[config.mk]
export PLATFORM = ihp-sg13g2
export DESIGN_NAME = vga_timing_gen
export DESIGN_NICKNAME = d
export VERILOG_FILES = /design/src/rtl/vga_timing_gen.sv
export SDC_FILE = /design/constraint.sdc
export NUM_CORES = 1
export LEC_CHECK = 0
export BUFFER_PORTS_ARGS = -buffer_cell sg13g2_buf_4
export CORE_UTILIZATION = 59
export DETAILED_ROUTE_END_ITERATION = 6
export PLACE_DENSITY = 0.94
export SLEW_MARGIN = 20
export SYNTH_ARGS = -nofsm -noshare
export SYNTH_HDL_FRONTEND = slang
export SYNTH_SLANG_ARGS = --single-unit
[constraint.sdc]
create_clock -name clk -period 2.61 [get_ports clk]
set_clock_uncertainty 0.1 [all_clocks]
set_input_delay 0.261 -clock clk [delete_from_list [all_inputs] [get_ports clk]]
set_output_delay 0.261 -clock clk [all_outputs]
set_load 0.01 [all_outputs]
[src/rtl/vga_timing_gen.sv]
// vga_timing_gen: VGA-style raster timing generator.
//
// A clock divider produces a one-clk pixel enable (p_tick). The horizontal
// and vertical counters advance on p_tick. hsync, vsync, video_on,
// line_start and frame_start are all registered from the next-state counter
// values, so they line up with pixel_x/pixel_y in the same clk.
//
// Ports:
//   clk          system clock; all state changes on its rising edge
//   rst          asynchronous active-high reset
//   p_tick       one-clk pixel enable
//   pixel_x/y    horizontal / vertical position counters (CW bits)
//   hsync/vsync  sync outputs; the active level is set by HSYNC_POL/VSYNC_POL
//   video_on     high inside the active display area
//   line_start   one-clk pulse in the clk where pixel_x wraps to 0
//   frame_start  one-clk pulse in the clk where both counters wrap to 0
//   frame_count  16-bit frame counter; present only with VGA_TIMING_FRAME_CNT_EN
//
// Optional feature macro: VGA_TIMING_FRAME_CNT_EN
module vga_timing_gen #(
  parameter int H_DISPLAY = 640,
  parameter int H_FRONT   = 16,
  parameter int H_SYNC    = 96,
  parameter int H_BACK    = 48,
  parameter int V_DISPLAY = 480,
  parameter int V_FRONT   = 10,
  parameter int V_SYNC    = 2,
  parameter int V_BACK    = 33,
  parameter int CLK_DIV   = 2,
  parameter int HSYNC_POL = 0,
  parameter int VSYNC_POL = 0,
  parameter int CW        = 10
) (
  input  logic          clk,
  input  logic          rst,
  output logic          p_tick,
  output logic [CW-1:0] pixel_x,
  output logic [CW-1:0] pixel_y,
  output logic          hsync,
  output logic          vsync,
  output logic          video_on,
  output logic          line_start,
`ifdef VGA_TIMING_FRAME_CNT_EN
  output logic [15:0]   frame_count,
`endif
  output logic          frame_start
);

  localparam int H_TOTAL = H_DISPLAY + H_FRONT + H_SYNC + H_BACK;
  localparam int V_TOTAL = V_DISPLAY + V_FRONT + V_SYNC + V_BACK;
  localparam int DW      = (CLK_DIV > 1) ? $clog2(CLK_DIV) : 1;

  localparam logic [DW-1:0] DIV_LAST = DW'(CLK_DIV - 1);
  localparam logic [CW-1:0] H_LAST   = CW'(H_TOTAL - 1);
  localparam logic [CW-1:0] V_LAST   = CW'(V_TOTAL - 1);
  localparam logic [CW-1:0] H_ACT    = CW'(H_DISPLAY);
  localparam logic [CW-1:0] V_ACT    = CW'(V_DISPLAY);
  localparam logic [CW-1:0] H_SS     = CW'(H_DISPLAY + H_FRONT);
  localparam logic [CW-1:0] H_SE     = CW'(H_DISPLAY + H_FRONT + H_SYNC);
  localparam logic [CW-1:0] V_SS     = CW'(V_DISPLAY + V_FRONT);
  localparam logic [CW-1:0] V_SE     = CW'(V_DISPLAY + V_FRONT + V_SYNC);
  localparam logic          HS_ON    = (HSYNC_POL != 0);
  localparam logic          VS_ON    = (VSYNC_POL != 0);

  logic [DW-1:0] div_q, div_d;
  logic          p_tick_q, p_tick_d;
  logic [CW-1:0] x_q, x_d, y_q, y_d;
  logic          hsync_q, hsync_d, vsync_q, vsync_d;
  logic          video_on_q, video_on_d;
  logic          line_start_q, line_start_d;
  logic          frame_start_q, frame_start_d;
`ifdef VGA_TIMING_FRAME_CNT_EN
  logic [15:0]   frame_count_q, frame_count_d;
`endif

  always_comb begin
    // p_tick is registered from the next divider value, so it is high in
    // exactly the clk where div_q == CLK_DIV-1; with CLK_DIV=1 it stays high.
    div_d         = (div_q == DIV_LAST) ? '0 : div_q + DW'(1);
    p_tick_d      = (div_d == DIV_LAST);
    x_d           = x_q;
    y_d           = y_q;
    line_start_d  = 1'b0;
    frame_start_d = 1'b0;
    if (p_tick_q) begin
      if (x_q == H_LAST) begin
        x_d          = '0;
        line_start_d = 1'b1;
        if (y_q == V_LAST) begin
          y_d           = '0;
          frame_start_d = 1'b1;
        end else begin
          y_d = y_q + CW'(1);
        end
      end else begin
        x_d = x_q + CW'(1);
      end
    end
    hsync_d    = ((x_d >= H_SS) && (x_d < H_SE)) ? HS_ON : ~HS_ON;
    vsync_d    = ((y_d >= V_SS) && (y_d < V_SE)) ? VS_ON : ~VS_ON;
    video_on_d = (x_d < H_ACT) && (y_d < V_ACT);
`ifdef VGA_TIMING_FRAME_CNT_EN
    frame_count_d = frame_start_d ? frame_count_q + 16'd1 : frame_count_q;
`endif
  end

  always_ff @(posedge clk or posedge rst) begin
    if (rst) begin
      div_q         <= '0;
      p_tick_q      <= 1'b0;
      x_q           <= '0;
      y_q           <= '0;
      hsync_q       <= ~HS_ON;
      vsync_q       <= ~VS_ON;
      video_on_q    <= 1'b0;
      line_start_q  <= 1'b0;
      frame_start_q <= 1'b0;
`ifdef VGA_TIMING_FRAME_CNT_EN
      frame_count_q <= '0;
`endif
    end else begin
      div_q         <= div_d;
      p_tick_q      <= p_tick_d;
      x_q           <= x_d;
      y_q           <= y_d;
      hsync_q       <= hsync_d;
      vsync_q       <= vsync_d;
      video_on_q    <= video_on_d;
      line_start_q  <= line_start_d;
      frame_start_q <= frame_start_d;
`ifdef VGA_TIMING_FRAME_CNT_EN
      frame_count_q <= frame_count_d;
`endif
    end
  end

  assign p_tick      = p_tick_q;
  assign pixel_x     = x_q;
  assign pixel_y     = y_q;
  assign hsync       = hsync_q;
  assign vsync       = vsync_q;
  assign video_on    = video_on_q;
  assign line_start  = line_start_q;
  assign frame_start = frame_start_q;
`ifdef VGA_TIMING_FRAME_CNT_EN
  assign frame_count = frame_count_q;
`endif

endmodule

==> results.toml, run 1 <==
[run_status]
status = "completed"

[detailed_routing]
vias = 1165
viasPerCell = 6.44
drt-initial-drc-count = 106
dr.pass1.iters = 4
wire_per_inst_um = 25.2
wl_um = 4560
drc = 0
final_antenna_net_count = 0

[logic_synthesis]
avgSynthCellArea_um2 = 17.0
synth-simple-area-share_pct = 26.4
synth_flop_cell = "dfrbpq_1"
ys_top_cells_by_count = "dfrbpq_1 (26), inv_1 (14), nand3_1 (13), nand2_1 (12), xnor2_1 (12)"
syn_area_um2 = 2430
synth_top_cell_by_area = "dfrbpq_1"
synth_area_leaders = "dfrbpq_1 (52%), xnor2_1 (7.2%), nand3_1 (4.9%), nand2_1 (3.6%), nor2_1 (3.3%)"
yosysSeqAreaShare_pct = 52.4
synth.most_common_cell = "dfrbpq_1"
synthesis.nets = 145
synth-compound-area-share_pct = 7.76
synth-seq-cells = 26
netlist_instances = 143
synth_top_area_share_pct = 52.4
yosysWarnings = 1
synth_comb_area_leader = "simple AND/OR/NAND/NOR gates"
synth_cell_types = 26
synthMuxAreaShare_pct = 0.747
synthXorXnorAreaFrac_pct = 8.96

[power_and_ir_drop]
clockPowerShare_pct = 18.7
p_comb_share_pct = 1.0
ir_drop_mv = 2.46
switchingPower_uw = 86.0
p_int_uw = 567
power.total_uw = 653
leakagePower_nw = 81.0
p_sw_share_pct = 13.2
power_frac_seq_pct = 80.3
power_density_nw_per_um2 = 225

[cells_and_area]
diodes = 0
seq_area_um2 = 1270
layout-drive-gt1-share_pct = 19.3
multiInputGateArea_um2 = 1070
final_area_um2 = 2900
area_delta_synth_final_pct = 19.3
fillers = 161
nets = 183

[cts]
cts-root-buf = "buf_2"
post_cts_resized = 0
cts_htree_levels = 2
clk_pin_slew_ns = 0.08
numCtsBuffers = 5
cts_tree = "done"
cts_setup_buffers = 0
worstSkewPairLatency_ns = 0.21
clockBufferDepth = 2
clock_sinks = 26
cts_hold_buf = 0

[die]
core_area_um2 = 3860
die_x_um = 99.2
pin_count = 28
std_cell_rows = 16
die_area_um2 = 9830
fp.dieH_um = 99.2
taps = 0
start_util_pct = 62.9

[placement]
place_ws_ns = 1.07
hpwl_um = 3660
dpl_cell_area_um2 = 2840
place.gp.congestion = 0.507
port_buffers = 27

[worst_setup_path]
crit_type = "flip-flop to flip-flop"
start_kind = "flip-flop"
crit_fanout = 7
critical_path_arrival_ns = 1.58
worst_setup_path_end_kind = "flip-flop"
crit_required_ns = 2.59

[timing]
drv_fanout = 0
final_hold_viol_count = 0
fin_crit_sh_pct = 61.2
max_freq_mhz = 626
min_period_ns = 1.60
slew_violations = 0
finalSetupViolCount = 0
fin_tns_setup_ns = 0
worst_slew_pin_slew_ns = 0.350
rsz0062_at_grt = "no"
slew_headroom_pct = 86.0
layout_setup_ws_ns = 1.01

[global_routing]
grt_first_pass_wirelength_um = 7270
grt_start_max_net_pins = 9
gr-max-usage-layer = "Metal2"
grt_util_metal3_pct = 9.39
gr-usage-metal4_pct = 0.0508
use_metal2_pct = 19.5
antenna_found_initial = 0
grt_usage_pct = 6.92
grt_remaining_overflow = 0
grt_pass1_vias = 1110

[job]
drv_cap = 0

[hold_path]
hold_class = "input port to async pin"
## sequential cells by signal, indices dropped and copies added, names as in the netlist
signal	cells
frame_start	1
hsync	1
line_start	1
p_tick	1
pixel_x	10
pixel_y	10
video_on	1
vsync	1
## path summary, 6_finish.rpt
kind	from	endpoint	slack, ns	cells after the start
setup / recovery	pixel_x[1]	pixel_y[4]	1.01	6
hold / removal	rst	pixel_x[1]	0.23	2
setup reg to reg	pixel_x[1]	pixel_y[4]	1.01	6
hold reg to reg	pixel_x[2]	pixel_x[2]	0.23	1
max in group asynchronous	rst	frame_start	1.66	4
min in group clk	pixel_x[2]	pixel_x[2]	0.23	1
## critical path: stages (launching register included)
cell and delay [ns]:
dfrbpq_1 0.26, nand4_1 0.34, nor2_1 0.28, nand2_1 0.13
inv_1 0.09, and4_1 0.18, xor2_1 0.10
## cells by family (layout without fill, tap and decap cells)
kind of cell | after synthesis | in the layout
and+or+nand+nor | 67 | 67
buffers and inverters | 15 | 53
DFF | 26 | 26
muxes | 1 | 1
xor gates and xnor gates | 15 | 15
AOI/OAI and AO/OA | 19 | 19
## area by class of cell
class | count | share of cell area (%)
repair buffers | 32 | 14.8
flip-flops and latches | 26 | 43.9
multi-input cells | 102 | 36.7
inverters | 14 | 2.63
clock buffers | 5 | 1.56
clock inverters | 2 | 0.375
## layout by cell type, fill, tap and decap left out, types with 4 or more instances in the layout
cell type and instances:
xnor2_1 12, nand3_1 13, nand2_1 12, dfrbpq_1 26, nor2_1 11, a21oi_1 6, buf_2 5, and2_1 4
inv_1 16, and4_1 4, buf_4 27, buf_1 5, o21ai_1 8
## power groups by stage
stage,logic [mW],registers (mW),clock network (mW)
after floorplan,0.00374,0.536,0
after global placement,0.00633,0.536,0
after detailed placement,0.00668,0.536,0
after CTS,0.00665,0.524,0.126
after global routing,0.00726,0.522,0.142
final,0.00648,0.524,0.122
## metrics by stage
step | util [%] | hold slack [ns] | cells
2_1_floorplan | - | 0.205 | 143
3_3_place_gp | 73.6 | 0.200 | 174
3_5_place_dp | 73.6 | 0.209 | 174
4_1_cts | 75.1 | 0.225 | 181
5_1_grt | 75.1 | 0.221 | 181
6_report | 75.1 | 0.229 | 181
## layer usage
layer | wire (µm) | part of all wire (%)
Metal2 | 2440 | 54
Metal3 | 1810 | 40
Metal5 | 19 | 0.42
Metal4 | 289 | 6.3
(Power assumes the default switching activity.)
==> run 2: changes to the inputs <==
- ABC_AREA: unset -> 1
- CORE_ASPECT_RATIO: unset -> 0.9
- CORE_UTILIZATION: 59 -> 54
- PLACE_DENSITY: 0.94 -> 0.88
- clock period: 2.61 -> 1.55 ns (I/O delays scaled with it)
==> run 2 against run 1 <==
Compared with the run above: sequential power up 69%; final cell count up 7.2%; area after synthesis down 4.3%; total power up 68%; critical path type unchanged; critical endpoint is now video_on.
==> results.toml, run 2 <==
[detailed_routing]
wl_um = 3980
drc = 0
final_antenna_net_count = 0
metal2Wirelength_um = 2240
dr.pass1.iters = 4
metal4_length_um = 147
drt-initial-drc-count = 126
dr_wl_metal3_um = 1590
vias = 1075
viasPerCell = 5.54
wire_per_inst_um = 20.5

[worst_setup_path]
crit_required_ns = 1.54
critical_path_arrival_ns = 1.41
reg2regPathDepth = 12
worst_setup_path_end_kind = "flip-flop"
worstReg2RegEnd = "video_on"
start_kind = "flip-flop"
crit_fanout = 6
crit_type = "flip-flop to flip-flop"
reg2reg_from = "p_tick"
r2r_slack_ns = 0.13

[power_and_ir_drop]
ir_drop_mv = 3.27
power_density_nw_per_um2 = 388
leakagePower_nw = 97.4

[logic_synthesis]
netlist_instances = 151
ys_top_cells_by_count = "inv_1 (27), dfrbpq_1 (26), nand2_1 (20), nor2_1 (20), nand3_1 (12)"
avgSynthCellArea_um2 = 15.4
synthesis.nets = 153
synth_flop_cell = "dfrbpq_1"
synth-seq-cells = 26
synth.most_common_cell = "inv_1"
yosysWarnings = 1
yosysSeqAreaShare_pct = 54.8
synth_area_leaders = "dfrbpq_1 (55%), inv_1 (6.3%), nand2_1 (6.2%), nor2_1 (6.2%), nand3_1 (4.7%)"
syn_area_um2 = 2320
synth_cell_types = 22
synth_top_area_share_pct = 54.8
synth_top_cell_by_area = "dfrbpq_1"

[timing]
finalSetupViolCount = 0
final_hold_viol_count = 0
worst_slew_pin_slew_ns = 0.217
drv_fanout = 0
max_freq_mhz = 706
fin_tns_setup_ns = 0
fin_crit_sh_pct = 91.4
min_period_ns = 1.42
slew_violations = 0
hold_slack_ns = 0.191
slew_headroom_pct = 91.3

[die]
taps = 0
fp.dieH_um = 97.2
std_cell_rows = 16
core_area_um2 = 4150
pin_count = 28
die_x_um = 104
start_util_pct = 56.0
die_area_um2 = 10100

[global_routing]
antenna_found_initial = 0
grt_start_max_net_pins = 9
grt_pass1_vias = 1047
grt_first_pass_wirelength_um = 6580
grt_usage_pct = 6.01
grt_remaining_overflow = 0

[cts]
clock_sinks = 26
cts-root-buf = "buf_2"
cts_tree = "done"
cts_htree_levels = 2
cts_hold_buf = 0
clk_pin_slew_ns = 0.07
numCtsBuffers = 5
worstSkewPairLatency_ns = 0.21
clockBufferDepth = 2

[job]
drv_cap = 0

[hold_path]
min-delay-start = "p_tick"
hold_class = "flip-flop to flip-flop"
hold_depth = 1
hold_end = "p_tick"

[placement]
dpl_cell_area_um2 = 2720
port_buffers = 27
hpwl_um = 3220
place.gp.congestion = 0.491

[cells_and_area]
layout-drive-gt1-share_pct = 24.7
diodes = 0
final_cell_mix = "inv_1 (29), buf_4 (27), dfrbpq_1 (22)"
area_delta_synth_final_pct = 21.8
final_common_cell = "inv_1"
final_area_um2 = 2830
fillers = 215
nets = 196

[run_status]
status = "completed"
==> run 2: cell count changes after synthesis, sizes merged, moves of 6 or more <==
cell,previous run,this run
xnor2,12,5
inv,14,28
nor3,3,9
nor2,11,22
o21ai,8,1
nand2,12,25
==> run 2: area by class of cell <==
cell class	instances	area, µm²	share of cell area [%]
timing repair buffer	37	466	16.5
sequential	26	1280	45.3
clock inverter	2	10.9	0.385
inverter	28	158	5.58
clock buffer	5	45.4	1.60
multi-input combinational	96	869	30.7
==> run 2: how the worst max path moves through the flow <==
stage / to / from
floorplan: hsync / p_tick
global placement: video_on / p_tick
detailed placement: video_on / p_tick
CTS: video_on / p_tick
global route: vsync / p_tick
finish: video_on / p_tick
==> run 2: cell families after synthesis <==
group	after synthesis	share of synthesized area [%]
and+or+nand+nor	81	30.1
buffers and inverters	29	7.81
DFF	26	54.8
AOI/OAI and AO/OA	9	3.59
xor gates and xnor gates	6	3.75
==> run 2: power breakdown <==
group          total [mW]  internal [mW]  switching (mW)
sequential          0.885          0.885               0
combinational      0.0111        0.00242         0.00868
clock               0.202         0.0687           0.133
total                1.10          0.956           0.142
==> run 2: layer usage <==
| layer | part of all wire (%) | vias up | GRT usage [%] |
|---|---|---|---|
| Metal2 | 56 | 459 | 16.0 |
| Metal4 | 3.7 | 0 | 0 |
| Metal1 | - | 580 | - |
| Metal3 | 40 | 36 | 9.00 |
| Metal5 | 0 | - | 0 |
==> run 2: repair_timing <==
item	CTS	global route
setup buffers	0	6
gates resized for setup	0	5
endpoints found under the setup margin	0	4
==> run 2: metrics by stage <==
step,cells,util [%],setup slack (ns),power (mW)
5_1_grt,194,68.2,-0.00728,1.13
6_report,194,68.2,0.134,1.10
3_3_place_gp,181,65.6,0.154,0.913
4_1_cts,188,66.9,0.0380,1.10
3_5_place_dp,181,65.6,0.0688,0.913
2_1_floorplan,151,-,0.301,0.908
==> run 2: critical path, stage by stage, from the launching register on <==
cell and delay [ns]:
dfrbpq_2 0.23, nand2_2 0.07, nor2b_2 0.10, nand2_2 0.07, nor2_2 0.14, inv_4 0.06
nor2_2 0.10, nand2b_2 0.09, nand2_1 0.07, nor2b_1 0.04, nor2_1 0.08, nand2_1 0.08
nor2_1 0.06
==> run 3: changes to the inputs <==
- clock period: 1.55 -> 1.4 ns (I/O delays scaled with it)
==> run 3 against run 2 <==
Compared with the run above: critical path depth decreased by 2; highest routed layer unchanged; total power grew 11%; register-to-register slack got worse by 0.09 ns; clock power rose by 11%; wire length is 9.6% higher.
==> results.toml, run 3 (synthesis results as in run 2) <==
[detailed_routing]
dr.pass1.iters = 4
vias = 1175
drt-initial-drc-count = 113
viasPerCell = 5.62
wire_per_inst_um = 20.9
wl_um = 4360
drc = 0
final_antenna_net_count = 0

[cts]
cts-root-buf = "buf_2"
cts_tree = "done"
cts_htree_levels = 2
clk_pin_slew_ns = 0.08
clock_sinks = 26
numCtsBuffers = 5
cts_hold_buf = 0
worstSkewPairLatency_ns = 0.20
clockBufferDepth = 2

[global_routing]
grt_remaining_overflow = 0
grt_pass1_vias = 1100
antenna_found_initial = 0
grt_usage_pct = 6.15
grt_start_max_net_pins = 9
grt_first_pass_wirelength_um = 6650

[timing]
slew_violations = 0
worst_slew_pin_slew_ns = 0.235
rsz0062_at_grt = "yes"
slew_headroom_pct = 90.6
fin_tns_setup_ns = 0
fin_crit_sh_pct = 96.9
drv_fanout = 0
min_period_ns = 1.36
layout_setup_ws_ns = 0.0432
max_freq_mhz = 737
final_hold_viol_count = 0
finalSetupViolCount = 0

[power_and_ir_drop]
power_frac_seq_pct = 80.6
clockPowerShare_pct = 18.4
p_int_mw = 1.06
ir_drop_mv = 9.61
p_comb_share_pct = 1.0
p_sw_share_pct = 12.9
leakagePower_nw = 93.0
power_density_nw_per_um2 = 404
power.total_mw = 1.22
switchingPower_uw = 157

[placement]
place.gp.congestion = 0.490
hpwl_um = 3380
place_ws_ns = 0.0150
port_buffers = 27

[die]
die_x_um = 104
pin_count = 28
core_area_um2 = 4150
taps = 0
start_util_pct = 56.0
fp.dieH_um = 97.2
std_cell_rows = 16
die_area_um2 = 10100

[worst_setup_path]
crit_fanout = 5
crit_type = "flip-flop to flip-flop"
startpoint = "pixel_x[1]"
start_kind = "flip-flop"
critical_path_arrival_ns = 1.34
reg2reg_from = "pixel_x[1]"
worst_setup_path_end_kind = "flip-flop"
crit_required_ns = 1.38

[cells_and_area]
fillers = 182
diodes = 0
layout-drive-gt1-share_pct = 30.1
nets = 211
area_delta_synth_final_pct = 29.4
final_cell_mix = "inv_1 (27), buf_4 (27), buf_1 (23)"
fin_util_pct = 72.4

[job]
drv_cap = 0

[run_status]
status = "completed"

[hold_path]
hold_class = "input port to async pin"
-- run 3: power by group through the flow --
stage / registers [mW] / clock network, mW / logic, mW
after detailed placement: 0.998 / 0 / 0.0128
after global routing: 0.976 / 0.260 / 0.0141
final: 0.980 / 0.224 / 0.0124
after floorplan: 0.999 / 0 / 0.00695
after CTS: 0.977 / 0.230 / 0.0128
after global placement: 0.998 / 0 / 0.0123
-- run 3: repair_timing --
action | in CTS | in global routing
resized for setup | 0 | 20
setup buffers | 2 | 9
endpoints found under the setup margin | 1 | 8
pin swaps | 1 | 13
-- run 3: per-layer routing --
layer / global-route usage (%) / wire length (µm) / vias up
Metal5: 0 / 0 / -
Metal4: 0.0982 / 254 / 0
Metal3: 8.78 / 1790 / 39
Metal2: 16.8 / 2310 / 530
Metal1: - / - / 606
-- run 3: area by class of cell --
type | count | area (µm²) | share of cell area, %
Sequential cell | 26 | 1280 | 42.7
Clock inverter | 2 | 10.9 | 0.362
Multi-Input combinational cell | 96 | 914 | 30.4
Clock buffer | 5 | 45.4 | 1.51
Timing Repair Buffer | 52 | 591 | 19.7
Inverter | 28 | 161 | 5.37
-- run 3: critical path, stage by stage (launching register included) --
cell and delay (ns):
dfrbpq_2 0.22, nor2b_2 0.15, nand2_2 0.08, nor2_2 0.14
buf_8 0.12, nand2_2 0.06, nor3_1 0.09, nor3_1 0.07
nor2_1 0.09, nand2_2 0.06, nor2_1 0.05
-- run 3: path summary, 6_finish.rpt --
kind	to	slack, ns	depth (start not counted)
max	vsync	0.04	10
max reg2reg	vsync	0.04	10
min	p_tick	0.11	2
max in group asynchronous	hsync	0.77	3
min in group clk	pixel_x[3]	0.22	2
min reg2reg	pixel_x[3]	0.22	2
-- run 3: through the flow --
step           std cells  area (µm²)  hold slack, ns
6_report             209        3010           0.114
5_1_grt              209        3010           0.104
4_1_cts              200        2870           0.123
3_5_place_dp         191        2800           0.198
3_3_place_gp         191        2800           0.196
2_1_floorplan        151        2320           0.197
